## src/rtl/uart_tx.sv

```systemverilog
// UART transmitter: serialises bytes from a valid/ready source onto uart_txd,
// with a one-entry holding buffer and active-low CTS flow control at frame boundaries.
module uart_tx #(
  parameter int unsigned BIT_RATE     = 9600,
  parameter int unsigned CLK_HZ       = 50_000_000,
  parameter int unsigned PAYLOAD_BITS = 8,
  parameter int unsigned STOP_BITS    = 1
) (
  input  logic                    clk,
  input  logic                    reset,
  output logic                    uart_txd,
  input  logic                    uart_cts,
  input  logic                    uart_tx_valid,
  output logic                    uart_tx_ready,
  input  logic [PAYLOAD_BITS-1:0] uart_tx_data,
  output logic                    uart_tx_busy
);

  localparam int unsigned BIT_NS         = 1_000_000_000 / BIT_RATE;
  localparam int unsigned CLK_NS         = 1_000_000_000 / CLK_HZ;
  localparam int unsigned CYCLES_PER_BIT = BIT_NS / CLK_NS;
  localparam int unsigned CNT_W          = $clog2(CYCLES_PER_BIT);
  localparam int unsigned IDX_W          = (PAYLOAD_BITS > 1) ? $clog2(PAYLOAD_BITS) : 1;

  localparam logic [CNT_W-1:0] CNT_LAST  = CNT_W'(CYCLES_PER_BIT - 1);
  localparam logic [IDX_W-1:0] IDX_LAST  = IDX_W'(PAYLOAD_BITS - 1);
  localparam logic             STOP_LAST = 1'(STOP_BITS - 1);

  typedef enum logic [1:0] {
    IDLE  = 2'd0,
    START = 2'd1,
    DATA  = 2'd2,
    STOP  = 2'd3
  } state_t;

  state_t                  state, state_n;
  logic [CNT_W-1:0]        cnt, cnt_n;
  logic [IDX_W-1:0]        idx, idx_n;
  logic                    stop_idx, stop_idx_n;
  logic [PAYLOAD_BITS-1:0] shift, shift_n, shift_dn;
  logic [PAYLOAD_BITS-1:0] buf_data, buf_data_n;
  logic                    buf_full, buf_full_n;
  logic                    txd_n, ready_n, busy_n;
  logic                    cts_meta, cts_s;
  logic                    bit_done, accept, take;

  // Two-flop synchroniser for the asynchronous far-end CTS; idles deasserted.
  always_ff @(posedge clk) begin
    if (reset) begin
      cts_meta <= 1'b1;
      cts_s    <= 1'b1;
    end else begin
      cts_meta <= uart_cts;
      cts_s    <= cts_meta;
    end
  end

  always_ff @(posedge clk) begin
    if (reset) begin
      state <= IDLE;
    end else begin
      state <= state_n;
    end
  end

  always_ff @(posedge clk) begin
    if (reset) begin
      cnt           <= '0;
      idx           <= '0;
      stop_idx      <= 1'b0;
      shift         <= '0;
      buf_data      <= '0;
      buf_full      <= 1'b0;
      uart_txd      <= 1'b1;
      uart_tx_ready <= 1'b1;
      uart_tx_busy  <= 1'b0;
    end else begin
      cnt           <= cnt_n;
      idx           <= idx_n;
      stop_idx      <= stop_idx_n;
      shift         <= shift_n;
      buf_data      <= buf_data_n;
      buf_full      <= buf_full_n;
      uart_txd      <= txd_n;
      uart_tx_ready <= ready_n;
      uart_tx_busy  <= busy_n;
    end
  end

  assign bit_done = (cnt == CNT_LAST);
  assign shift_dn = shift >> 1;
  assign accept   = uart_tx_valid && uart_tx_ready;

  always_comb begin
    state_n    = state;
    cnt_n      = bit_done ? '0 : cnt + 1'b1;
    idx_n      = idx;
    stop_idx_n = stop_idx;
    shift_n    = shift;
    txd_n      = uart_txd;
    take       = 1'b0;

    case (state)
      IDLE: begin
        cnt_n = '0;
        txd_n = 1'b1;
        if (buf_full && !cts_s) begin
          take = 1'b1;
        end
      end
      START: begin
        if (bit_done) begin
          state_n = DATA;
          txd_n   = shift[0];
          idx_n   = '0;
        end
      end
      DATA: begin
        if (bit_done) begin
          if (idx == IDX_LAST) begin
            state_n    = STOP;
            txd_n      = 1'b1;
            stop_idx_n = 1'b0;
          end else begin
            shift_n = shift_dn;
            txd_n   = shift_dn[0];
            idx_n   = idx + 1'b1;
          end
        end
      end
      STOP: begin
        txd_n = 1'b1;
        if (bit_done) begin
          if (stop_idx == STOP_LAST) begin
            // Frame boundary: chain straight into the next frame when allowed.
            if (buf_full && !cts_s) begin
              take = 1'b1;
            end else begin
              state_n = IDLE;
            end
          end else begin
            stop_idx_n = stop_idx + 1'b1;
          end
        end
      end
      default: begin
        state_n = IDLE;
        txd_n   = 1'b1;
      end
    endcase

    if (take) begin
      state_n = START;
      shift_n = buf_data;
      txd_n   = 1'b0;
      cnt_n   = '0;
    end

    // A new accept on the same edge as a take leaves the buffer full.
    buf_full_n = accept || (buf_full && !take);
    buf_data_n = accept ? uart_tx_data : buf_data;
    ready_n    = !buf_full_n;
    busy_n     = (state_n != IDLE) || buf_full_n;
  end

endmodule

```

## config.mk

```make
export PLATFORM = asap7
export DESIGN_NAME = uart_tx
export DESIGN_NICKNAME = d
export VERILOG_FILES = /design/src/rtl/uart_tx.sv
export SDC_FILE = /design/constraint.sdc
export NUM_CORES = 1
export LEC_CHECK = 0
export ABC_AREA = 1
export BUFFER_PORTS_ARGS = -buffer_cell BUFx2_ASAP7_75t_R
export CORE_MARGIN = 1.2
export CORE_UTILIZATION = 45
export CORNER = TC
export CTS_BUF_LIST = BUFx4_ASAP7_75t_R BUFx8_ASAP7_75t_R BUFx16f_ASAP7_75t_R
export CTS_CLUSTER_SIZE = 25
export DETAILED_ROUTE_END_ITERATION = 6
export GPL_ROUTABILITY_DRIVEN = 0
export MAX_ROUTING_LAYER = M5
export PLACE_DENSITY = 0.66
export REMOVE_ABC_BUFFERS = 1
export SKIP_LAST_GASP = 1
export SYNTH_ARGS = -nofsm -noshare
export SYNTH_HDL_FRONTEND = slang
export SYNTH_SLANG_ARGS = --single-unit
```

## constraint.sdc

```tcl
# times in ps, capacitances in fF
create_clock -name clk -period 250 [get_ports clk]
set_input_delay 37.5 -clock clk [delete_from_list [all_inputs] [get_ports clk]]
set_output_delay 37.5 -clock clk [all_outputs]
set_load 10 [all_outputs]
```

Yosys cells after proc, flatten, opt, wreduce, memory -nomap -nowiden

Index checks and enable logic that the tools add are counted.
W data, S select, Z words.

Add/subtract/negate cells: 3
$mul: 0
Div/mod/pow operators: 0
$lt $le $gt $ge: 0
Eq/ne operators: 13
Shifts and indexed selects: 0
Muxes and demuxes: 30
Bitwise gates (word level): 0
Reductions and logical operators: 20

Operators by type and width:

| kind                    | number |
|---|---|
| $mux W8                 | 4 |
| $mux W2                 | 7 |
| $add A13 B1 Y13 const B | 1 |
| $eq A13 B13 Y1 const B  | 1 |
| $ne A2 B2 Y1 const B    | 6 |
| $mux W1                 | 11 |
| $reduce_bool A2 Y1      | 5 |
| $mux W3                 | 3 |
| $reduce_and A4 Y1       | 2 |
| $ne A3 B3 Y1 const B    | 2 |
| $pmux W2 S3             | 1 |
| $pmux W3 S2             | 1 |
| $eq A2 B2 Y1 const B    | 2 |
| $pmux W1 S2             | 2 |
| $reduce_or A4 Y1        | 1 |
| $add A3 B1 Y3 const B   | 1 |
| $eq A3 B3 Y1 const B    | 1 |
| $logic_and A1 B1 Y1     | 3 |
| $logic_not A1 Y1        | 3 |
| $pmux W1 S3             | 1 |
| $reduce_and A3 Y1       | 1 |
| $eq A2 B1 Y1 const B    | 1 |
| $logic_not A2 Y1        | 1 |
| $logic_or A1 B1 Y1      | 2 |
| 3 further kinds         | 3 |

Bits in registers: 41
Latch bits: 0
RAM bits: 0
ROM bits: 0
Logic and storage cells: 78
Memories: 0

Logic depth before layout (Yosys ltp)

Gate-level depths: netlist of run 1.

Word-level depth: 10
Gate-level depth with buffers: 10
Mapped depth without buffers: 9

Worst setup path after synthesis of run 1

OpenSTA, ideal clock, no wires.

Path kind: register to register
From: register cnt[10]
To: register uart_tx_busy
Setup time: 20.4 ps
Data arrival time: 255.5 ps
Setup slack: -25.9 ps
Stages on the path, launching flop included: 11
Path buffers: 1
Period minus slack after synthesis: 275.9 ps
Cells stage by stage: DFFHQNx1 INVx3 NAND2x1 NOR2x1 NAND2x1 OAI21x1 NAND2x2 BUFx12f AO21x2 NAND2x2 NAND2x2

Cells in the longest elaborated chain, start to end: 7
Elaborated cells on any way between the ends: 13
Those cells by class: eq/ne: 1; mux: 7; reduce/logical: 5

Ends and longest elaborated chain:

| what                                                                | RTL line | text |
|---|---|---|
| from (decl)                                                         | 37       | `logic [CNT_W-1:0] cnt, cnt_n;` |
| from (signal assigned)                                              | 78       | `cnt <= cnt_n;` |
| $eq A13 B13 Y1 (*)                                                  | 90       | `assign bit_done = (cnt == CNT_LAST);` |
| parallel branches: the longest is 5 deep, another holds $pmux W2 S3 | n/a      |  |
| $logic_or A1 B1 Y1 (*)                                              | 163      | `busy_n = (state_n != IDLE) \|\| buf_full_n;` |
| to (signal assigned)                                                | 86       | `uart_tx_busy <= busy_n;` |
| to (decl)                                                           | 16       | `output logic uart_tx_busy` |

Every way passes the cells marked *.
A chain may end at the register's enable or synchronous reset.

Worst setup path after layout of run 1

From: register cnt[2]
To: register uart_tx_busy

The elaborated chain is that of the path after synthesis.

==> impl_metrics.csv, run 1 <==
group,metric,value,unit
die,placeableCoreArea,66.9,µm²
setup_path,worstPathCellList,"INVx2 -> NAND2x2 -> BUFx3 -> NOR3x1 -> NAND2x1 -> BUFx6f -> NOR3x1 -> OAI21x1 -> AOI21x1 -> NAND2x2",
die,io_pins,15,
placement,place.port_buffers,14,
setup_path,max_stage_delay,60,ps
sta,post-route-worst-setup-slack,0.469,ps
finish,final_common_cell,"DFFHQNx1",
sta,totalNegativeSetupSlack,0,ps
power,pwr_density_cell,8710,nW/µm²
placement,dp_slack,-5.55,ps
setup_path,worst_case_register_to_register_setup_slack,0.5,ps
sta,rsz0062_at_grt,"yes",
setup_path,cp.buffers_inverters,3,
route,drt_pre_antenna_iters,2,
placement,placed_cell_area,37.0,µm²
clocking,cts.root.buffer_cell,"BUFx4",
yosys,synth.cell_area,31.3,µm²
min_path,hold_path_class,"input port to register",
die,initial_util,0.468,
die,area_of_the_die,115,µm²
outcome,status,"finished clean",
route,detail_route.drc_violations,0,
finish,antenna-diode-count,0,
setup_path,path_delay_family,"simple AND/OR/NAND/NOR gates",
sta,clock_period_minus_worst_slack,250,ps
route,dr.first_iter.drc_count,44,
clocking,max-clock-path-buffers,2,
sta,timing_worst_slew_pin_value,85.3,ps
clocking,ctsHtreeMaxLevel,2,
min_path,whs_path_depth,3,
sta,final.setup_skew,3.37,ps
route,detail_route.wl_per_cell,1.29,µm
global_routing,grt_start_max_net_pins,20,
sta,finalCritPeriodShare,0.998,
setup_path,slowest_stage,"DFFHQNx1",
finish,mostFrequentLayoutCells,"DFFHQNx1, BUFx3, INVx1",
yosys,synthDistinctLibCells,26,
route,dr_wl_m4,20,µm
global_routing,grt_first_pass_wirelength,864,µm
sta,final.hold.worst_slack,15.6,ps
setup_path,r2r-end,"uart_tx_busy",
global_routing,grt_overflow,0,
route,finalWirelength,487,µm
setup_path,cp_data_required_time,295,ps
clocking,worst_setup_hold_path_clk_slew,24,ps
route,wl_m3,244,µm
die,std_cell_rows,30,
min_path,worst_hold_path.endpoint,"idx[1]",
placement,placedCellCount,356,
setup_path,timing.critical_path.from_type,"register",
global_routing,first_global_vias,2076,
yosys,synth_warn,1,
clocking,number_of_buffers_created_by_cts,5,
flow_run,timing.max_cap.violations,0,
yosys,netlist_instances,250,
route,detail_route.wirelength.m2,207,µm
finish,layout.nets,329,
setup_path,worst_r2r_path_depth,10,
sta,hold_viol,0,
yosys,syn-mean-instance-area,0.125,µm²
setup_path,timing.critical_path.to_type,"register",
setup_path,critical_path_peak_fanout,3,
die,chipWidth,10.7,µm
yosys,ys_seq_area_frac,0.373,
global_routing,gr-usage-all-layers,0.0749,
clocking,tritoncts,"done",
finish,proportion_of_layout_cells_with_a_drive_suffix_above_1,0.394,
route,drt.antenna.violating_nets,0,
sta,slew_viol_final,0,
sta,max_freq,4010,MHz
setup_path,critPathArrivalTime,294,ps
power,vdd_drop_max,0.00252,V
finish,finalInstanceArea,39.2,µm²
finish,final_cell_count_no_fill,377,
die,vertical_die_dimension,10.7,µm
sta,timing.slew.headroom,0.733,
clocking,cts.sinks,40,
sta,final_setup_violation_count,0,
power,static-leakage-power,0.0398,µW
clocking,insertion_delay,56,ps
setup_path,path_class,"register to register",
finish,layout-area-overhead-vs-synth,25.2,%
setup_path,critical_path.reg2reg.startpoint,"cnt[2]",
route,total_via_count_in_the_routed_design,2109,
route,avgViaCountPerCell,5.59,
min_path,min_from,"reset",
yosys,postSynthRegisterBits,40,
placement,detailed_placement_wirelength_estimate,375,µm
final cells by class:
type | instances | area [µm²]
Inverter | 44 | 2.08
Multi-Input combinational cell | 160 | 17.3
Fill cell | 367 | 27.7
Clock buffer | 5 | 0.510
Sequential cell | 40 | 11.7
Clock inverter | 2 | 0.146
Timing Repair Buffer | 66 | 5.73
Tap cell | 60 | 1.75
sequential cells by signal, summed over array words and instances, names as in the netlist:
name / count
uart_tx_ready: 1
cts_meta: 1
cnt: 13
buf_full: 1
buf_data: 8
state: 2
cts_s: 1
idx: 3
uart_tx_busy: 1
uart_txd: 1
shift: 8
worst reg2reg max path, stage delays in order, from the launching register on:
cell	delay (ps)
DFFHQNx1	60
INVx2	15
NAND2x2	15
BUFx3	21
NOR3x1	13
NAND2x1	26
BUFx6f	24
NOR3x1	12
OAI21x1	18
AOI21x1	16
NAND2x2	17
routing by layer:
| metal | global-route usage | share of wire |
|---|---|---|
| M7 | - | 0 |
| M6 | - | 0 |
| M5 | 0.0196 | 0.029 |
| M4 | 0.0135 | 0.041 |
| M3 | 0.118 | 0.50 |
| M2 | 0.128 | 0.43 |
logic make-up after synthesis:
| group | share of synthesized area |
|---|---|
| AOI/OAI and AO/OA | 0.218 |
| and+or+nand+nor | 0.315 |
| DFF | 0.373 |
| xor gates and xnor gates | 0.00512 |
| buffers and inverters | 0.0885 |
cell usage after synthesis, drive strengths merged:
cell	n	area [µm²]
OAI21	20	2.33
DFFHQN	40	11.7
AND3	10	0.875
OR3	5	0.437
NAND2	40	3.91
OA21	18	1.84
BUF	6	0.685
AOI21	17	1.98
NOR2	16	1.52
NAND3	7	1.12
OR2	2	0.175
AO221	1	0.146
AO21	6	0.539
NOR3	4	0.642
AND2	9	0.787
AND4	4	0.408
XNOR2	1	0.160
INV	44	2.08
timing repair:
action / CTS / global route
cloned: 0 / 0
setup buffers: 1 / 4
resized for setup: 2 / 3
hold endpoints to repair: 0 / 9
endpoints found under the setup margin: 10 / 21
hold buffers: 0 / 9
pin swaps: 11 / 11
report_power, final:
part           switching [µW]  internal [µW]
clock network            63.6           39.7
registers                1.96            196
logic                    22.2           17.9
how the worst max path moves through the flow:
stage	from	slack [ps]	end	cells past startpoint
finish	cnt[2]	0.5	uart_tx_busy	10
global route	cnt[2]	-12	uart_tx_busy	10
CTS	cnt[12]	-2	shift[5]	9
detailed placement	cnt[12]	-6	shift[4]	10
global placement	cnt[12]	-5	shift[5]	10
floorplan	cnt[10]	-48	shift[7]	9
metrics by stage:
step	power, µW	util
after floorplan	234	-
after global placement	244	0.553
after detailed placement	244	0.553
after CTS	341	0.567
after global routing	351	0.586
final	341	0.586
(Power assumes the default switching activity.)
==> run 2: changes to the inputs <==
--- a/config.mk
+++ b/config.mk
@@ -6,7 +6,8 @@
 export NUM_CORES = 1
 export LEC_CHECK = 0
 export ABC_AREA = 1
-export BUFFER_PORTS_ARGS = -buffer_cell BUFx2_ASAP7_75t_R
+export BUFFER_PORTS_ARGS = -buffer_cell BUFx3_ASAP7_75t_R
+export CORE_ASPECT_RATIO = 1.1
 export CORE_MARGIN = 1.2
 export CORE_UTILIZATION = 45
 export CORNER = TC
==> impl_metrics.csv, run 2 (synthesis results as in run 1) <==
group,metric,value,unit
finish,proportion_of_layout_cells_with_a_drive_suffix_above_1,0.436,
die,io_pins,15,
finish,largest_registers,"cnt (13), buf_data (8), shift (8)",
die,chipWidth,10.4,µm
sta,slew_viol_final,0,
route,drt_pre_antenna_iters,3,
finish,antenna-diode-count,0,
setup_path,timing.critical_path.from_type,"register",
route,drt.antenna.violating_nets,0,
sta,rsz0062_at_grt,"yes",
finish,layout-area-overhead-vs-synth,32.7,%
sta,finalCritPeriodShare,1.00,
sta,final_setup_violation_count,1,
sta,clock_period_minus_worst_slack,250,ps
min_path,hold_path_class,"input port to register",
setup_path,timing.critical_path.to_type,"register",
placement,detailed_placement_wirelength_estimate,376,µm
setup_path,worst_case_register_to_register_setup_slack,-0.08,ps
power,pwr_density_cell,9890,nW/µm²
setup_path,path_class,"register to register",
clocking,cts.sinks,40,
route,detail_route.drc_violations,0,
clocking,worst_setup_hold_path_clk_slew,26,ps
placement,dp_slack,-9.76,ps
clocking,ctsHtreeMaxLevel,2,
setup_path,max_stage_delay,58,ps
global_routing,grt_overflow,0,
global_routing,first_global_vias,2103,
route,finalWirelength,489,µm
finish,layout.nets,346,
finish,final_common_cell,"BUFx3",
clocking,insertion_delay,57,ps
setup_path,critical_path.reg2reg.startpoint,"cnt[6]",
setup_path,worstPathCellList,"INVx1 -> NAND2x1 -> INVx1 -> NAND2x1 -> BUFx3 -> NOR2x2 -> NAND2x2 -> NAND2x2 -> BUFx6f -> OAI21x1 -> AOI21x1",
power,vdd_drop_max,0.00229,V
route,total_via_count_in_the_routed_design,2142,
sta,max_freq,4000,MHz
min_path,min_from,"reset",
finish,final_core_util,0.630,
route,avgViaCountPerCell,5.40,
die,placeableCoreArea,66.0,µm²
clocking,cts.root.buffer_cell,"BUFx4",
die,initial_util,0.474,
global_routing,gr-usage-all-layers,0.0738,
outcome,status,"complete, but fails checks",
sta,hold_viol,0,
outcome,violations,"negative setup slack",
die,std_cell_rows,31,
sta,timing.slew.headroom,0.772,
die,area_of_the_die,115,µm²
sta,totalNegativeSetupSlack,-0.0807,ps
flow_run,timing.max_cap.violations,0,
global_routing,grt_start_max_net_pins,20,
setup_path,crit_path_start,"cnt[6]",
sta,final.setup_skew,3.81,ps
clocking,number_of_buffers_created_by_cts,5,
setup_path,critical_path_peak_fanout,6,
sta,timing_worst_slew_pin_value,73.0,ps
route,dr.first_iter.drc_count,28,
finish,largest_reg_flops,13,
placement,place.port_buffers,14,
setup_path,slowest_stage,"DFFHQNx1",
setup_path,critPathArrivalTime,294,ps
global_routing,grt_first_pass_wirelength,871,µm
clocking,tritoncts,"done",
power,static-leakage-power,0.0447,µW
die,vertical_die_dimension,11.1,µm
setup_path,cp_data_required_time,294,ps
finish,mostFrequentLayoutCells,"BUFx3, DFFHQNx1, INVx1",
sta,post-route-worst-setup-slack,-0.0807,ps
clocking,max-clock-path-buffers,2,
finish,largest_register_by_flop_count,"cnt",
route,detail_route.wl_per_cell,1.23,µm
run 2: area by class of cell:
| cell class | count | area (µm²) |
|---|---|---|
| repair buffers | 82 | 7.20 |
| repair inverters | 1 | 0.0875 |
| inverters | 44 | 2.16 |
| multi-input cells | 160 | 17.3 |
| clock buffers | 8 | 1.33 |
| well taps | 62 | 1.81 |
| fillers | 368 | 24.4 |
| flip-flops and latches | 40 | 11.7 |
run 2: power breakdown:
part / leakage, µW / internal, µW / switching [µW]
Clock: 0.00186 / 103 / 67.6
Sequential: 0.00890 / 196 / 1.92
Combinational: 0.0339 / 19.4 / 22.7
run 2: final timing paths:
kind | endpoint | cells after the start
worst min register to register | cts_s | 1
worst min-delay path | idx[2] | 3
worst max-delay path | shift[3] | 11
worst max register to register | shift[3] | 11
run 2: per-stage QoR:
stage          total power, µW  hold slack, ps  cells  instance area, µm²
6_report                   411            12.5    397                41.6
5_1_grt                    421            12.0    397                41.6
4_1_cts                    412            12.1    386                40.3
3_5_place_dp               245            46.6    363                37.6
3_3_place_gp               245            46.3    363                37.6
2_1_floorplan              234            32.2    244                30.6
run 2: timing repair:
| item | CTS | global route |
|---|---|---|
| hold endpoints to repair | 13 | 0 |
| setup endpoints to repair | 23 | 24 |
| pin swaps | 12 | 8 |
| setup buffers | 5 | 10 |
| cloned | 0 | 1 |
| hold buffers | 10 | 0 |
| resized for setup | 6 | 5 |
run 2: worst max-delay path: cells and delay by family, from the launching register on:
family | cells | cell delay, ps
AO/OA/AOI/OAI | 2 | 28
AND/OR/NAND/NOR | 5 | 70
flip-flops | 1 | 58
buffers and inverters | 4 | 78
run 2: per-layer routing:
metal | track usage | vias up | wire length [µm]
M4 | 0.0182 | 10 | 22
M7 | - | - | 0
M3 | 0.119 | 38 | 251
M2 | 0.118 | 1130 | 206
M1 | - | 964 | -
M5 | 0.0189 | 0 | 10
M6 | - | 0 | 0
==> run 3: changes to the inputs <==
--- a/config.mk
+++ b/config.mk
@@ -16,7 +16,7 @@
 export DETAILED_ROUTE_END_ITERATION = 6
 export GPL_ROUTABILITY_DRIVEN = 0
 export MAX_ROUTING_LAYER = M5
-export PLACE_DENSITY = 0.66
+export PLACE_DENSITY = 0.64
 export REMOVE_ABC_BUFFERS = 1
 export SKIP_LAST_GASP = 1
 export SYNTH_ARGS = -nofsm -noshare
==> constraint.sdc (replaced) <==
# times in ps, capacitances in fF
create_clock -name clk -period 280 [get_ports clk]
set_input_delay 42 -clock clk [delete_from_list [all_inputs] [get_ports clk]]
set_output_delay 42 -clock clk [all_outputs]
set_load 10 [all_outputs]
==> impl_metrics.csv, run 3 (synthesis results as in run 1) <==
group,metric,value,unit
sta,final.setup_skew,3.96,ps
clocking,insertion_delay,57,ps
setup_path,worst_path_most_repeated_cell,"NAND2x2",
setup_path,critical_path_peak_fanout,8,
sta,post-route-worst-setup-slack,11.3,ps
route,detail_route.drc_violations,0,
clocking,worst_setup_hold_path_clk_slew,24,ps
flow_run,timing.max_cap.violations,0,
clocking,cts.hold.buffers_added,0,
route,drt.antenna.violating_nets,0,
finish,mostFrequentLayoutCells,"DFFHQNx1, INVx1, NAND2x1",
sta,slew_viol_final,0,
finish,antenna-diode-count,0,
sta,rsz0062_at_grt,"no",
global_routing,grt_first_pass_wirelength,792,µm
die,initial_util,0.474,
outcome,status,"finished clean",
global_routing,grt_start_max_net_pins,20,
finish,final_core_util,0.545,
power,vdd_drop_max,0.00236,V
clocking,postCtsSetupBuffers,0,
finish,finalInstanceArea,36.0,µm²
setup_path,r2r-end,"shift[7]",
setup_path,worst_case_register_to_register_setup_slack,11,ps
setup_path,max_stage_delay,61,ps
sta,timing_worst_slew_pin_value,84.2,ps
route,dr.first_iter.drc_count,24,
min_path,hold_path_class,"input port to register",
power,static-leakage-power,0.0334,µW
route,drt_pre_antenna_iters,3,
route,detail_route.wl_per_cell,1.27,µm
global_routing,gr-usage-all-layers,0.0660,
placement,dp_slack,4.18,ps
die,io_pins,15,
route,finalWirelength,440,µm
die,placeableCoreArea,66.0,µm²
die,vertical_die_dimension,11.1,µm
sta,timing.slew.headroom,0.737,
setup_path,worstPathCellList,"INVx2 -> NAND2x1 -> NOR2x2 -> NAND2x2 -> OAI21x1 -> NAND2x2 -> NAND2x2 -> OR2x2 -> AOI21x1",
die,std_cell_rows,31,
finish,final_common_cell,"DFFHQNx1",
placement,place.port_buffers,14,
setup_path,critPathArrivalTime,312,ps
setup_path,worst_r2r_path_depth,9,
finish,proportion_of_layout_cells_with_a_drive_suffix_above_1,0.310,
power,pwr_density_cell,8540,nW/µm²
clocking,ctsResizeCount,0,
global_routing,grt_overflow,0,
setup_path,path_class,"register to register",
clocking,max-clock-path-buffers,2,
die,chipWidth,10.4,µm
placement,detailed_placement_wirelength_estimate,348,µm
sta,hold_viol,0,
finish,seq_area,11.7,µm²
setup_path,critical_path.reg2reg.startpoint,"cnt[2]",
global_routing,first_global_vias,1912,
clocking,cts.sinks,40,
sta,finalCritPeriodShare,0.960,
min_path,whs_path_depth,2,
clocking,cts.root.buffer_cell,"BUFx4",
route,avgViaCountPerCell,5.60,
min_path,worst_hold_path.endpoint,"idx[0]",
finish,largest_registers,"cnt (13), buf_data (8), shift (8)",
finish,largest_reg_flops,13,
setup_path,timing.critical_path.from_type,"register",
finish,final.fill_count,392,
die,area_of_the_die,115,µm²
setup_path,slowest_stage,"DFFHQNx1",
sta,final_setup_violation_count,0,
setup_path,cp_data_required_time,324,ps
sta,clock_period_minus_worst_slack,269,ps
setup_path,timing.critical_path.to_type,"register",
sta,totalNegativeSetupSlack,0,ps
sta,max_freq,3720,MHz
placement,placed_cell_area,35.1,µm²
clocking,ctsHtreeMaxLevel,2,
finish,layout.nets,295,
finish,largest_register_by_flop_count,"cnt",
clocking,tritoncts,"done",
min_path,min_from,"reset",
finish,layout-area-overhead-vs-synth,14.9,%
finish,multi_input_comb_area,16.9,µm²
route,total_via_count_in_the_routed_design,1937,
clocking,number_of_buffers_created_by_cts,5,
[run 3: stage by stage]
step / hold WS, ps / instances / power (µW)
floorplan: 36.7 / 244 / 209
global placement: 47.4 / 336 / 218
detailed placement: 48.1 / 336 / 218
CTS: 2.92 / 344 / 309
global route: 1.44 / 346 / 316
finish: 3.64 / 346 / 307
[run 3: critical path, delay by kind of cell (launching register included)]
kind / cells / cell delay (ps)
simple gates: 6 / 153
flops: 1 / 61
compound gates: 2 / 31
buf+inv: 1 / 12
[run 3: report_power, final]
group          internal (µW)  switching [µW]  leakage (µW)
sequential               175            1.70       0.00885
combinational           14.6            19.1        0.0237
clock                   41.0            55.7      0.000844
total                    231            76.5        0.0334
[run 3: final cells by class]
cell class | count | share of cell area
timing repair buffer | 32 | 0.0778
inverter | 44 | 0.0580
tap | 62 | 0.0503
clock buffer | 6 | 0.0170
clock inverter | 2 | 0.00365
multi-input combinational | 160 | 0.469
sequential | 40 | 0.324
[run 3: routing by layer]
layer	GRT usage	up-vias	wire length [µm]	part of all wire
M7	-	-	0	0
M6	-	0	0	0
M5	0.0174	0	12	0.027
M4	0.0127	14	14	0.032
M3	0.104	40	214	0.49
M2	0.112	1020	199	0.45
M1	-	863	-	-
[run 3: how the worst max path moves through the flow]
| stage | startpoint | endpoint | slack [ps] | depth (start not counted) |
|---|---|---|---|---|
| 3_3_place_gp | cnt[2] | shift[7] | 8 | 9 |
| 4_1_cts | cnt[2] | shift[7] | 6 | 9 |
| 3_5_place_dp | cnt[2] | shift[7] | 4 | 9 |
| 5_1_grt | cnt[2] | shift[7] | 0.7 | 9 |
| 6_report | cnt[2] | shift[7] | 11 | 9 |
| 2_1_floorplan | cnt[10] | shift[7] | -18 | 9 |
